## config.mk

```make
export PLATFORM = ihp-sg13g2
export DESIGN_NAME = avg_rr_sched
export DESIGN_NICKNAME = d
export VERILOG_FILES = /design/src/rtl/avg_rr_sched.sv
export SDC_FILE = /design/constraint.sdc
export NUM_CORES = 1
export LEC_CHECK = 0
export BUFFER_PORTS_ARGS = -buffer_cell sg13g2_buf_1
export CORE_MARGIN = 22
export CORE_UTILIZATION = 65
export DETAILED_ROUTE_END_ITERATION = 6
export GPL_TIMING_DRIVEN = 0
export PLACE_DENSITY = 0.9
export SETUP_SLACK_MARGIN = 0.1
export SYNTH_ARGS = -nofsm -noshare
export SYNTH_HDL_FRONTEND = slang
export SYNTH_SLANG_ARGS = --single-unit
```

## constraint.sdc

```tcl
create_clock -name clk -period 5.3 [get_ports clk]
set_clock_uncertainty 0.2 [all_clocks]
set_input_delay 1.06 -clock clk [delete_from_list [all_inputs] [get_ports clk]]
set_output_delay 1.06 -clock clk [all_outputs]
set_load 0.01 [all_outputs]
```

## src/rtl/avg_rr_sched.sv

```systemverilog
// avg_rr_sched: four-channel block averager sharing one adder via round-robin.
// Each channel accumulates 2^AVE_W samples, then emits floor(sum >> AVE_W)
// tagged with its channel index through one shared valid/ready output register.
// Ports:
//   clk, rst            clock, synchronous active-high reset
//   flush               clears all channel sums/counters (output untouched)
//   in_data0..3         channel samples
//   in_valid0..3        channel sample valid
//   in_ready0..3        channel grant (sample accepted this cycle)
//   out_data, out_ch    averaged result and its channel index
//   out_valid           result valid
//   out_ready           downstream accepts result
module avg_rr_sched #(
  parameter int unsigned DATA_W = 32,
  parameter int unsigned AVE_W  = 3
) (
  input  logic              clk,
  input  logic              rst,
  input  logic              flush,
  input  logic [DATA_W-1:0] in_data0,
  input  logic [DATA_W-1:0] in_data1,
  input  logic [DATA_W-1:0] in_data2,
  input  logic [DATA_W-1:0] in_data3,
  input  logic              in_valid0,
  input  logic              in_valid1,
  input  logic              in_valid2,
  input  logic              in_valid3,
  output logic              in_ready0,
  output logic              in_ready1,
  output logic              in_ready2,
  output logic              in_ready3,
  output logic [DATA_W-1:0] out_data,
  output logic [1:0]        out_ch,
  output logic              out_valid,
  input  logic              out_ready
);

  localparam int unsigned NCH   = 4;
  localparam int unsigned SUM_W = DATA_W + AVE_W;

  logic [DATA_W-1:0] w_in_data [NCH];
  logic [NCH-1:0]    w_in_valid;

  logic [SUM_W-1:0]  r_sum [NCH];
  logic [AVE_W-1:0]  r_cnt [NCH];
  logic [1:0]        r_rr_ptr;
  logic [DATA_W-1:0] r_out_data;
  logic [1:0]        r_out_ch;
  logic              r_out_valid;

  logic              w_out_free;
  logic [NCH-1:0]    w_elig;
  logic [NCH-1:0]    w_grant;
  logic              w_any;
  logic [1:0]        w_gidx;
  logic [1:0]        w_scan;
  logic              w_last;
  logic [SUM_W-1:0]  w_sum_next;

  assign w_in_data[0] = in_data0;
  assign w_in_data[1] = in_data1;
  assign w_in_data[2] = in_data2;
  assign w_in_data[3] = in_data3;
  assign w_in_valid   = {in_valid3, in_valid2, in_valid1, in_valid0};

  // Output slot can take a new result if empty or being drained this cycle.
  assign w_out_free = !r_out_valid || out_ready;

  // A channel on its final sample may only go when the result can be stored.
  always_comb begin : eligibility
    w_elig = '0;
    for (int k = 0; k < NCH; k++) begin
      w_elig[k] = w_in_valid[k] && !rst && !flush &&
                  ((r_cnt[k] != '1) || w_out_free);
    end
  end

  // Round-robin: first eligible channel starting at r_rr_ptr wins.
  always_comb begin : arbiter
    w_grant = '0;
    w_gidx  = r_rr_ptr;
    w_any   = 1'b0;
    w_scan  = '0;
    for (int i = 0; i < NCH; i++) begin
      w_scan = r_rr_ptr + 2'(i);
      if (!w_any && w_elig[w_scan]) begin
        w_grant[w_scan] = 1'b1;
        w_gidx          = w_scan;
        w_any           = 1'b1;
      end
    end
  end

  // Single shared adder, steered to the granted channel.
  assign w_sum_next = r_sum[w_gidx] + SUM_W'(w_in_data[w_gidx]);
  assign w_last     = (r_cnt[w_gidx] == '1);

  assign in_ready0 = w_grant[0];
  assign in_ready1 = w_grant[1];
  assign in_ready2 = w_grant[2];
  assign in_ready3 = w_grant[3];

  // Accumulators, arbitration pointer and output register.
  always_ff @(posedge clk) begin
    if (rst) begin
      for (int k = 0; k < NCH; k++) begin
        r_sum[k] <= '0;
        r_cnt[k] <= '0;
      end
      r_rr_ptr    <= '0;
      r_out_data  <= '0;
      r_out_ch    <= '0;
      r_out_valid <= 1'b0;
    end else begin
      if (flush) begin
        for (int k = 0; k < NCH; k++) begin
          r_sum[k] <= '0;
          r_cnt[k] <= '0;
        end
      end else if (w_any) begin
        r_rr_ptr <= w_gidx + 2'd1;
        if (w_last) begin
          r_sum[w_gidx] <= '0;
          r_cnt[w_gidx] <= '0;
        end else begin
          r_sum[w_gidx] <= w_sum_next;
          r_cnt[w_gidx] <= r_cnt[w_gidx] + AVE_W'(1);
        end
      end

      // Completion loads even while the previous result is being accepted.
      if (w_any && w_last) begin
        r_out_data  <= DATA_W'(w_sum_next >> AVE_W);
        r_out_ch    <= w_gidx;
        r_out_valid <= 1'b1;
      end else if (out_ready) begin
        r_out_valid <= 1'b0;
      end
    end
  end

  assign out_data  = r_out_data;
  assign out_ch    = r_out_ch;
  assign out_valid = r_out_valid;

endmodule

```

=== Word-level counts from Yosys, hierarchy flattened ===
Memory sizes are Yosys's and may differ from the RTL's.
Cells that the tools add are included.

* Register bits after elaboration: 37
* Memory bits (writable): 152
* Input port bits: 136
* Output and inout port bits: 39
* Logic and storage cells: 139
* Memories: 2

* Add/sub/neg operators: 6
* Order comparisons: 9
* Eq/ne operators: 5
* Mux-type cells: 63
* Bitwise gates (word level): 15
* Reduce and logical (&&, ||, !) cells: 35

{| class="wikitable"
|+ Memory list
! memory !! words !! width !! rd ports !! clocked after Yosys merged registers in !! wr ports !! RTL line !! source
|-
| r_sum || 4 || 35 || 1 || 0 || 4 || 44 || <nowiki>logic [SUM_W-1:0] r_sum [NCH];</nowiki>
|-
| r_cnt || 4 || 3 || 5 || 0 || 4 || 45 || <nowiki>logic [AVE_W-1:0] r_cnt [NCH];</nowiki>
|}

{| class="wikitable"
|+ Operators with widths
! kind !! count
|-
| $mux 35 || 6
|-
| $bmux 32 s2 || 1
|-
| $mux 32 || 2
|-
| $add 35x32->35 || 1
|-
| $reduce_or 35->1 || 1
|-
| $mux 1 || 31
|-
| $logic_and 1x1->1 || 20
|-
| $mux 3 || 6
|-
| $mux 4 || 4
|-
| $lt 2x3->1 const B || 4
|-
| $ne 3x3->1 const B || 4
|-
| $or 4x4->4 || 3
|-
| $mux 2 || 5
|-
| $or 1x1->1 || 10
|-
| $bmux 1 s2 || 4
|-
| $demux 1 s2 || 4
|-
| $ge 2x1->1 const B || 4
|-
| $logic_not 1->1 || 6
|-
| $logic_or 1x1->1 || 5
|-
| $add 2x1->2 const B || 2
|-
| $add 2x2->2 const B || 2
|-
| $add 3x1->3 const B || 1
|-
| $eq 3x3->1 const B || 1
|-
| $ge 3x3->1 const B || 1
|-
| 5 further kinds || 5
|}

=== Longest topological paths before layout ===
Gate-level depths: netlist of run 1.
An unclocked memory read counts as a cell.

* Depth in word-level cells: 26
* Depth in mapped cells: 26
* Depth with buffers taken out: 15

=== Worst setup path before layout of run 1 ===
Ideal clock, no wire load.

* Path type: in2out
* From: input port rst
* To: output port in_ready3
* Arrival: 2.693 ns
* Data required time: 4.040 ns
* Path slack: 1.347 ns
* Stages on the path: 19
* Path buffers: 11
* Cell sequence: buf_8 > or2_1 > buf_2 > buf_4 > nor2_1 > a221oi_1 > or2_1 > buf_2 > nand2_2 > buf_8 > buf_8 > buf_4 > buf_4 > buf_4 > buf_2 > nor2_1 > nand2b_1 > buf_1 > inv_1

* Longest elaborated chain between the ends: 16
* Elaborated cells between the ends (all ways): 37
* Classes of those cells: mux: 15; bitwise: 3; reduce/logical: 19

{| class="wikitable"
|+ RTL lines
! item !! RTL line !! source
|-
| from (decl) || 18 || <nowiki>input logic rst,</nowiki>
|-
| $logic_not 1->1 (*) || 73 || <nowiki>w_elig[k] = w_in_valid[k] && !rst && !flush &&</nowiki>
|-
| $logic_and 1x1->1 (3 in series) || 73 ||
|-
| $bmux 1 s2 || 86 || <nowiki>if (!w_any && w_elig[w_scan]) begin</nowiki>
|-
| $mux 1 (not written as such) || 86 ||
|-
| $mux 1 || 86 ||
|-
| $logic_not 1->1 || 86 ||
|-
| $logic_and 1x1->1 || 86 ||
|-
| $mux 1 || 86 ||
|-
| $logic_not 1->1 || 86 ||
|-
| $logic_and 1x1->1 || 86 ||
|-
| $mux 1 || 86 ||
|-
| $logic_not 1->1 || 86 ||
|-
| $logic_and 1x1->1 || 86 ||
|-
| $mux 4 (*) || 86 ||
|-
| to (decl) || 31 || <nowiki>output logic in_ready3,</nowiki>
|}

Mark *: on every way between the ends. The rest lies on a longest branch, timed or not. The select of a mux whose other input is x is not followed.

==> results of run 1 <==
-- metrics by stage --
stage,cells,power (mW)
final,2322,4.16
after global routing,2322,4.24
after CTS,2304,4.08
after detailed placement,2252,2.71
after global placement,2144,2.65
after floorplan,1978,2.45
-- cell type report --
cell class | instances | area (um2)
Multi-Input combinational cell | 1370 | 14800
Sequential cell | 189 | 9260
Fill cell | 1534 | 7940
Timing Repair Buffer | 292 | 2300
Buffer | 196 | 1980
Clock buffer | 49 | 1500
Tie cell | 189 | 1370
Inverter | 34 | 191
Clock inverter | 3 | 16.3
-- power breakdown --
group          internal, mW  total (mW)  switching (mW)
Combinational         0.316       0.812           0.496
Clock                 0.899        1.39           0.491
Sequential             1.95        1.95         0.00658
-- metal layers --
metal   vias to the layer above  share of wire  global-route usage
Metal4                      197           0.19              0.0712
Metal5                        -          0.016             0.00216
Metal1                     7300              -                   -
Metal2                     7621           0.39               0.437
Metal3                     1918           0.39               0.277
-- worst max-delay path, delay by kind of cell --
family	cells	cell delay (ns)
and+or+nand+nor	6	0.49
AOI/OAI and AO/OA	5	0.78
buffers and inverters	21	2.85
-- what timing repair did --
| action | 4_1_cts | 5_1_grt |
|---|---|---|
| setup buffers | 0 | 18 |
| hold buffers | 0 | 0 |
| gates resized for setup | 40 | 20 |
| endpoints found under the setup margin | 186 | 135 |
| pin swaps | 0 | 8 |
-- state kept, by name (all words and copies together) (netlist names) --
signal / flops
r_sum: 140
out_data: 32
r_cnt: 12
out_ch: 2
r_rr_ptr: 2
out_valid: 1
-- logic make-up after synthesis --
family | Yosys count | share of synthesized area
flops | 189 | 0.354
buf+inv | 230 | 0.0822
compound gates | 429 | 0.162
other cells | 1 | 0.000277
simple gates | 712 | 0.238
mux | 106 | 0.0963
xor+xnor | 123 | 0.0682
-- layout by cell type (no fill, tap or decap), types with 30 or more instances in the layout --
| master | synthesis | layout |
|---|---|---|
| sg13g2_o21ai_1 | 238 | 238 |
| sg13g2_mux4_1 | 30 | 30 |
| sg13g2_buf_1 | 102 | 352 |
| sg13g2_and2_1 | 57 | 57 |
| sg13g2_xnor2_1 | 51 | 51 |
| sg13g2_a21o_1 | 36 | 36 |
| sg13g2_tiehi | 1 | 189 |
| sg13g2_nor3_1 | 48 | 48 |
| sg13g2_a22oi_1 | 34 | 34 |
| sg13g2_or2_1 | 40 | 40 |
| sg13g2_nand3_1 | 125 | 125 |
| sg13g2_mux2_1 | 76 | 76 |
| sg13g2_buf_4 | 26 | 37 |
| sg13g2_nor2_1 | 117 | 114 |
| sg13g2_nand4_1 | 36 | 36 |
| sg13g2_a21oi_1 | 94 | 94 |
| sg13g2_buf_2 | 52 | 79 |
| sg13g2_inv_1 | 34 | 36 |
| sg13g2_xor2_1 | 72 | 72 |
| sg13g2_buf_8 | 16 | 53 |
| sg13g2_dfrbpq_1 | 189 | 189 |
| sg13g2_nand2_1 | 193 | 192 |
-- worst max-delay path by stage --
| stage | start | end | slack [ns] | cells past startpoint |
|---|---|---|---|---|
| floorplan | rst | in_ready3 | 1.35 | 19 |
| detailed placement | rst | r_sum[1][8] | -1.44 | 31 |
| global placement | out_ready | out_data[14] | 0.62 | 20 |
| finish | rst | r_sum[0][24] | 0.16 | 32 |
| global route | out_ready | r_sum[0][24] | 0.03 | 29 |
| CTS | rst | out_data[13] | 0.10 | 30 |
==> impl_summary.txt, run 1 <==
----------------------------------------------------
[STA]
  Fin Hold WS ... 0.0857 ns
  Number of max-fanout violations in the final report ... 1
  Pins over their slew limit ... 0
  Maximum operating frequency ... 0.195 GHz
  Final period util ... 0.969
  Number of endpoints with negative hold slack in the final report ... 0
  Final critical-path required period ... 5.14 ns
  Worst rel slew slack ... 0.797
  Sum of negative setup slack ... 0 ns
  Setup ws final ... 0.163 ns
  Setup-failing EPs final ... 0
  Transition time at the pin with the least slew margin ... 0.510 ns
  RSZ-0062 raised after global routing ... false

[Worst setup path]
  Maximum fanout count along the critical path ... 8
  Cell occurring most often along the worst timing path ... sg13g2_buf_2
  CP max stage cell ... sg13g2_a221oi_1
  Critical path capture point type ... flip-flop
  Required time at the endpoint of the critical path ... 5.34 ns
  Maximum cell stage delay along the critical path ... 0.21 ns
  Crit Reg-Reg Startpoint ... r_cnt[1][0]
  Critical Path Source Type ... primary input
  Depth of the worst register-to-register path ... 29
  Crit path kind ... in -> reg
  Endpoint of the lowest-slack register-to-register path ... r_sum[0][24]
  Arrival time at the worst endpoint ... 5.18 ns
  Reg-to-reg slack, setup ... 0.65 ns

[Cells and area]
  Final standard cell area without fillers ... 31400 um2
  Synthesis-to-finish area growth ... 19.9%
  Number of inserted diodes ... 0
  Fraction of final layout cells sized beyond drive strength 1 ... 0.0861
  Number of nets at the end of the flow ... 2457
  Final cell utilization of the core ... 0.798

[Worst hold path]
  Hold Path Sink ... r_sum[2][27]
  Type of the most critical hold path ... reg -> reg
  Worst hold stages ... 2
  Startpoint of the worst hold path ... r_sum[2][27]

[Global route]
  Total Routing Usage GR ... 0.191
  Wire length of the first global-routing pass ... 124000 um
  Initial antenna violation count ... 0
  Maximum number of pins on one net before global-route repair ... 17
  Vias in the first global route ... 15500
  Total congestion overflow after global routing ... 0

[Detailed routing]
  Wire length after detailed routing ... 89200 um
  Routed vias/inst ... 7.34
  Total Metal4 wirelength after detailed routing ... 17300 um
  Count of vias placed by the detailed router ... 17000
  Length of the first detailed-routing pass in iterations ... 5
  Antenna viol nets, final ... 0
  Average wire per standard cell ... 38.4 um
  Metal3 layer wire length in the routed design ... 35200 um
  Metal2 Wirelength ... 35200 um
  Violation count after the first detailed-route iteration ... 2352
  DRC Markers ... 0

[Place]
  Instance area at placement ... 29500 um2
  Worst slack after detailed placement ... -1.44 ns
  GP Congestion ... 0.612
  Final HPWL from detailed placement ... 69000 um
  # port buffers ... 166

[CTS]
  Clock slew at reported path FFs ... 0.03 ns
  Clk root buf ... sg13g2_buf_8
  Inserted Clock Buffers ... 49
  Clock net sink count ... 189
  Clock tree from TritonCTS ... built
  Number of H-tree levels ... 5
  Maximum buffer depth of the clock tree ... 3
  Clock latency reported for the late side of the worst-skew pair ... 0.39 ns

[Die]
  Effective utilization at floorplan ... 0.666
  Total Die Area ... 59900 um2
  I/O pin count ... 175
  Floorplan Core Area ... 39300 um2
  Tap Cells ... 0
  Number of standard-cell rows in the floorplan ... 52
  Die span in x ... 245 um
  Die height ... 245 um

[Pwr]
  Power Dens Cells ... 132 nW/um2
  Leak ... 725 nW
  Max rail drop VDD ... 6.20 mV

[Run]
  Max-capacitance violation count ... 0

[Logic synthesis]
  Unique cell type count in the Yosys netlist ... 36
  Sequential area share after synthesis ... 0.354
  Leading cell types by total area after synthesis ... sg13g2_dfrbpq_1, sg13g2_o21ai_1, sg13g2_nand2_1
  Commonest cells in the synthesized netlist ... sg13g2_o21ai_1, sg13g2_nand2_1, sg13g2_dfrbpq_1
  Post-synthesis sequential element count ... 189
  Count leader, synth ... sg13g2_o21ai_1
  Synth Cell Area ... 26200 um2
  Count of mapped cells out of synthesis ... 1790
  Average instance area after synthesis ... 14.6 um2
  Library cell occupying the most area in the post-synthesis netlist ... sg13g2_dfrbpq_1
  Synth warnings ... 1
  Commonest register cell after synthesis ... sg13g2_dfrbpq_1
  Portion of synthesized cell area occupied by the leading cell type ... 0.354

[Status]
  Violations in the final reports ... fanout limit
  Outcome ... finished, violations left

----------------------------------------------------
No activity file was read; power rests on OpenSTA's default activity.
==> run 2: changes to the inputs <==
- CORE_UTILIZATION: 65 -> 55
- PLACE_DENSITY: 0.9 -> 0.81
- clock period: 5.3 -> 4.6 ns (I/O delays scaled with it)
==> impl_summary.txt, run 2 (synthesis gave the netlist of run 1 again) <==
----------------------------------------------------
[Status]
  Outcome ... finished, violations left
  Violations in the final reports ... fanout limit

[Place]
  Final HPWL from detailed placement ... 68400 um (-0.77%)
  GP Congestion ... 0.552 (-9.8%)
  # port buffers ... 166 (unchanged)
  Instance area at placement ... 29500 um2 (unchanged)

[Worst hold path]
  Startpoint of the worst hold path ... r_sum[1][25]
  Worst hold stages ... 2 (unchanged)
  Type of the most critical hold path ... reg -> reg
  Hold Path Sink ... r_sum[1][25]

[Detailed routing]
  DRC Markers ... 0 (unchanged)
  Average wire per standard cell ... 36.9 um (-4.0%)
  Antenna viol nets, final ... 0 (unchanged)
  Wire length after detailed routing ... 86000 um (-3.5%)
  Routed vias/inst ... 7.03 (-4.1%)
  Violation count after the first detailed-route iteration ... 1428 (-39%)
  Count of vias placed by the detailed router ... 16400 (-3.7%)
  Length of the first detailed-routing pass in iterations ... 5 (unchanged)

[Cells and area]
  Final standard cell area without fillers ... 31900 um2 (+1.7%)
  Fraction of final layout cells sized beyond drive strength 1 ... 0.101 (+0.0146)
  Synthesis-to-finish area growth ... 21.9%
  Largest Register ... r_sum
  Final cell utilization of the core ... 0.680 (-0.118)
  Flip-flop count of the largest register, all copies and words added ... 140 (unchanged)
  Leading cell type in the layout, fill and taps excluded ... sg13g2_buf_1
  Number of inserted diodes ... 0 (unchanged)
  Number of nets at the end of the flow ... 2467 (+0.41%)
  Leading cell types in the layout, fill and taps excluded ... sg13g2_buf_1, sg13g2_o21ai_1, sg13g2_nand2_1

[Run]
  Max-capacitance violation count ... 0 (unchanged)

[STA]
  Number of endpoints with negative hold slack in the final report ... 0 (unchanged)
  Setup-failing EPs final ... 0 (unchanged)
  Fin Hold WS ... 0.0845 ns (-0.00122 ns)
  RSZ-0062 raised after global routing ... true
  Transition time at the pin with the least slew margin ... 0.486 ns (-0.0235 ns)
  Pins over their slew limit ... 0 (unchanged)
  Final period util ... 0.958
  Number of max-fanout violations in the final report ... 1 (unchanged)
  Maximum operating frequency ... 0.227 GHz
  Sum of negative setup slack ... 0 ns (unchanged)
  Worst rel slew slack ... 0.806 (+0.00938)
  Final critical-path required period ... 4.41 ns

[CTS]
  Inserted Clock Buffers ... 49 (unchanged)
  Clk root buf ... sg13g2_buf_8
  Clock net sink count ... 189 (unchanged)
  Clock latency reported for the late side of the worst-skew pair ... 0.38 ns (about the same)
  Number of H-tree levels ... 5 (unchanged)
  Maximum buffer depth of the clock tree ... 3 (unchanged)
  Clock slew at reported path FFs ... 0.03 ns (about the same)
  Clock tree from TritonCTS ... built

[Worst setup path]
  Crit Reg-Reg Startpoint ... r_cnt[1][0]
  Critical Path Source Type ... primary input
  Reg-to-reg slack, setup ... 0.50 ns (-0.15 ns)
  Depth of the worst register-to-register path ... 27 (-6.9%)
  Maximum fanout count along the critical path ... 8 (unchanged)
  Endpoint of the lowest-slack register-to-register path ... r_sum[0][32]
  Crit path kind ... in -> reg
  Arrival time at the worst endpoint ... 4.44 ns (-0.74 ns)
  Required time at the endpoint of the critical path ... 4.64 ns (-0.70 ns)
  Critical path capture point type ... flip-flop

[Die]
  I/O pin count ... 175 (unchanged)
  Effective utilization at floorplan ... 0.558 (-0.108)
  Tap Cells ... 0 (unchanged)
  Die height ... 262 um (+7.1%)
  Number of standard-cell rows in the floorplan ... 57 (+9.6%)
  Floorplan Core Area ... 47000 um2 (+19%)
  Total Die Area ... 68700 um2 (+15%)
  Die span in x ... 262 um (+7.1%)

[Global route]
  Total congestion overflow after global routing ... 0 (unchanged)
  Total Routing Usage GR ... 0.161 (-0.0296)
  Initial antenna violation count ... 0 (unchanged)
  Wire length of the first global-routing pass ... 122000 um (-1.6%)
  Maximum number of pins on one net before global-route repair ... 17 (unchanged)
  Vias in the first global route ... 15200 (-2.0%)

[Pwr]
  Leak ... 1150 nW (+59%)
  Post-layout power ... 4.81 mW (+16%)
  Power Dens Cells ... 151 nW/um2 (+14%)
  Max rail drop VDD ... 4.82 mV (-22%)

----------------------------------------------------
-- run 2: how the worst max path moves through the flow --
stage	from	to	slack, ns	cells after the start
2_1_floorplan	rst	in_ready3	0.93	19
3_3_place_gp	out_ready	r_sum[0][11]	-0.01	21
3_5_place_dp	rst	r_sum[2][8]	-1.87	31
4_1_cts	rst	out_ch[0]	0.1	31
5_1_grt	out_ready	out_data[29]	0.06	27
6_report	out_ready	r_sum[0][32]	0.19	27
-- run 2: area by class of cell --
class / instances / area, um2
clock inverter: 3 / 16.3
sequential: 189 / 9260
multi-input combinational: 1370 / 14800
buffer: 196 / 2110
timing repair buffer: 302 / 2680
clock buffer: 49 / 1500
fill: 2251 / 15000
inverter: 34 / 191
tie: 189 / 1370
-- run 2: timing repair --
action / 4_1_cts / 5_1_grt
pin swaps: 11 / 13
endpoints found under the setup margin: 189 / 139
setup buffers: 13 / 15
hold buffers: 0 / 0
resized for setup: 89 / 48
cloned: 0 / 0
-- run 2: routing by layer --
metal	track usage	wire, um	vias to the layer above
Metal4	0.0410	12700	119
Metal5	0.00261	936	-
Metal3	0.243	35800	1426
Metal2	0.376	36600	7521
Metal1	-	-	7336
-- run 2: critical path, stage by stage --
cell and delay, ns:
sg13g2_buf_1 0.06, sg13g2_nand2b_1 0.10, sg13g2_o21ai_1 0.17, sg13g2_buf_8 0.12, sg13g2_buf_2 0.12, sg13g2_nand2_1 0.08, sg13g2_mux2_1 0.15, sg13g2_nand4_1 0.13
sg13g2_buf_4 0.13, sg13g2_buf_1 0.08, sg13g2_nand3_1 0.06, sg13g2_buf_2 0.13, sg13g2_buf_1 0.24, sg13g2_and4_1 0.21, sg13g2_a22oi_1 0.14, sg13g2_nor4_2 0.19
sg13g2_o21ai_1 0.09, sg13g2_buf_2 0.11, sg13g2_a221oi_1 0.25, sg13g2_buf_8 0.14, sg13g2_buf_2 0.12, sg13g2_a221oi_1 0.10, sg13g2_buf_2 0.11, sg13g2_nor2_2 0.12
sg13g2_o21ai_1 0.08, sg13g2_buf_1 0.13, sg13g2_o21ai_1 0.13
-- run 2: through the flow --
stage                     cells  worst slack, ns
after CTS                  2317           0.0954
after floorplan            1978            0.927
after global placement     2144          -0.0117
after detailed placement   2252            -1.87
after global routing       2332           0.0556
final                      2332            0.194
-- run 2: power by group --
part	switching (mW)	internal, mW	total [mW]
registers	0.00716	2.24	2.25
clock network	0.565	1.04	1.60
logic	0.561	0.396	0.957
total	1.13	3.68	4.81
==> run 3: changes to the inputs <==
- CORE_MARGIN: 22 -> 20
==> impl_summary.txt, run 3 (synthesis gave the netlist of run 1 again) <==
----------------------------------------------------
[Worst setup path]
  Arrival time at the worst endpoint ... 4.55 ns (+0.11 ns)
  Required time at the endpoint of the critical path ... 4.66 ns (+0.02 ns)
  Critical Path Source Type ... primary input
  Crit path kind ... in -> reg
  Maximum cell stage delay along the critical path ... 0.25 ns (about the same)
  Critical path capture point type ... flip-flop
  CP max stage cell ... sg13g2_buf_1
  Cell family with most CP delay ... buffers and inverters
  Count of buffer and inverter cells on the critical path ... 12 (unchanged)
  Reg-to-reg slack, setup ... 0.44 ns (-0.06 ns)
  Maximum fanout count along the critical path ... 8 (unchanged)

[CTS]
  Inserted Clock Buffers ... 49 (unchanged)
  Clock latency reported for the late side of the worst-skew pair ... 0.39 ns (about the same)
  Number of H-tree levels ... 5 (unchanged)
  Clock tree from TritonCTS ... built
  Clk root buf ... sg13g2_buf_8
  # hold bufs at CTS ... 0 (unchanged)
  Clock slew at reported path FFs ... 0.03 ns (about the same)
  Maximum buffer depth of the clock tree ... 3 (unchanged)
  Clock net sink count ... 189 (unchanged)

[Cells and area]
  Leading cell type in the layout, fill and taps excluded ... sg13g2_buf_1
  Flip-flop count of the largest register, all copies and words added ... 140 (unchanged)
  Largest Register ... r_sum
  Final cell utilization of the core ... 0.679 (about the same)
  Synthesis-to-finish area growth ... 21.8% (about the same)
  Leading cell types in the layout, fill and taps excluded ... sg13g2_buf_1, sg13g2_o21ai_1, sg13g2_nand2_1, sg13g2_dfrbpq_1, sg13g2_tiehi
  Final standard cell area without fillers ... 31900 um2 (about the same)
  Number of nets at the end of the flow ... 2469 (+0.081%)
  Number of inserted diodes ... 0 (unchanged)
  Fraction of final layout cells sized beyond drive strength 1 ... 0.0998 (-0.000943)

[Place]
  GP Congestion ... 0.558 (+1.1%)
  Final HPWL from detailed placement ... 68700 um (+0.42%)
  Instance area at placement ... 29500 um2 (unchanged)
  # port buffers ... 166 (unchanged)
  Worst slack after detailed placement ... -2.03 ns (-0.156 ns)

[STA]
  Setup ws final ... 0.109 ns (-0.0845 ns)
  Maximum operating frequency ... 0.223 GHz (-1.9%)
  Number of endpoints with negative hold slack in the final report ... 0 (unchanged)
  Final period util ... 0.976 (+0.0184)
  Setup-failing EPs final ... 0 (unchanged)
  RSZ-0062 raised after global routing ... true
  Number of max-fanout violations in the final report ... 1 (unchanged)
  Transition time at the pin with the least slew margin ... 0.505 ns (+0.0184 ns)
  Final critical-path required period ... 4.49 ns (+0.0845 ns)
  Pins over their slew limit ... 0 (unchanged)
  Sum of negative setup slack ... 0 ns (unchanged)
  Fin Hold WS ... 0.0866 ns (+0.00208 ns)
  Worst rel slew slack ... 0.799 (-0.00733)

[Die]
  Total Die Area ... 66700 um2 (-3.0%)
  Effective utilization at floorplan ... 0.558 (unchanged)
  Die height ... 258 um (-1.5%)
  I/O pin count ... 175 (unchanged)
  Floorplan Core Area ... 47000 um2 (unchanged)
  Die span in x ... 258 um (-1.5%)
  Number of standard-cell rows in the floorplan ... 57 (unchanged)
  Tap Cells ... 0 (unchanged)

[Global route]
  Total congestion overflow after global routing ... 0 (unchanged)
  Maximum number of pins on one net before global-route repair ... 17 (unchanged)
  Initial antenna violation count ... 0 (unchanged)
  Wire length of the first global-routing pass ... 122000 um (-0.59%)
  Total Routing Usage GR ... 0.167 (+0.00550)
  Vias in the first global route ... 15200 (-0.16%)

[Status]
  Violations in the final reports ... fanout limit
  Outcome ... finished, violations left

[Pwr]
  Leak ... 1140 nW (-0.96%)
  Power Dens Cells ... 151 nW/um2 (+0.44%)
  Max rail drop VDD ... 5.84 mV (+21%)

[Detailed routing]
  Violation count after the first detailed-route iteration ... 1631 (+14%)
  DRC Markers ... 0 (unchanged)
  Average wire per standard cell ... 37.2 um (+0.85%)
  Antenna viol nets, final ... 0 (unchanged)
  Count of vias placed by the detailed router ... 16400 (+0.18%)
  Routed vias/inst ... 7.04 (about the same)
  Wire length after detailed routing ... 86800 um (+0.94%)
  Length of the first detailed-routing pass in iterations ... 5 (unchanged)

[Worst hold path]
  Type of the most critical hold path ... reg -> reg

[Run]
  Max-capacitance violation count ... 0 (unchanged)

----------------------------------------------------
run 3: cell types whose count changed in the layout (fill, tap and decap cells not counted), sizes merged:
cell / before / now
buf: 547 / 549
run 3: per-stage QoR:
stage	instances	power [mW]
after floorplan	1978	2.83
after global placement	2144	3.07
after detailed placement	2252	3.13
after CTS	2317	4.75
after global routing	2334	4.93
final	2334	4.83
run 3: what timing repair did:
item	CTS	global route
setup endpoints to repair	189	143
pin swaps	13	11
gates resized for setup	90	43
setup buffers	13	17
run 3: cell type report:
class / instances / area (um2)
Clock inverter: 3 / 16.3
Timing Repair Buffer: 304 / 2710
Sequential cell: 189 / 9260
Inverter: 34 / 191
Multi-Input combinational cell: 1370 / 14800
Clock buffer: 49 / 1500
Buffer: 196 / 2060
Fill cell: 2296 / 15100
Tie cell: 189 / 1370
run 3: per-layer routing:
layer	global-route usage	wire, um	vias to the layer above
Metal2	0.381	36300	7594
Metal5	0.00199	803	-
Metal1	-	-	7323
Metal4	0.0438	13600	86
Metal3	0.257	36100	1428
run 3: final timing paths:
path	startpoint	to	cells past startpoint
hold / removal	r_sum[1][26]	r_sum[1][26]	2
setup reg to reg	r_cnt[1][1]	r_sum[0][34]	25
setup / recovery	out_ready	r_sum[0][34]	27
hold reg to reg	r_sum[1][26]	r_sum[1][26]	2
run 3: report_power, final:
group / switching, mW / internal (mW)
combinational: 0.569 / 0.395
clock: 0.575 / 1.04
sequential: 0.00720 / 2.24
total: 1.15 / 3.67
run 3: worst register-to-register path: stages (launching register included):
cell	delay [ns]
sg13g2_dfrbpq_1	0.24
sg13g2_nand3_1	0.15
sg13g2_o21ai_1	0.19
sg13g2_buf_8	0.12
sg13g2_buf_4	0.11
sg13g2_nand3_1	0.10
sg13g2_nand2_1	0.13
sg13g2_buf_2	0.15
sg13g2_buf_1	0.19
sg13g2_buf_2	0.18
sg13g2_buf_1	0.25
sg13g2_nor3_1	0.13
sg13g2_nor4_1	0.24
sg13g2_o21ai_1	0.13
sg13g2_nand4_1	0.08
sg13g2_a22oi_1	0.15
sg13g2_nor3_1	0.14
sg13g2_a221oi_1	0.17
sg13g2_buf_8	0.13
sg13g2_buf_2	0.12
sg13g2_a221oi_1	0.17
sg13g2_buf_2	0.13
sg13g2_o21ai_1	0.09
sg13g2_xnor2_1	0.16
sg13g2_buf_1	0.10
sg13g2_o21ai_1	0.09
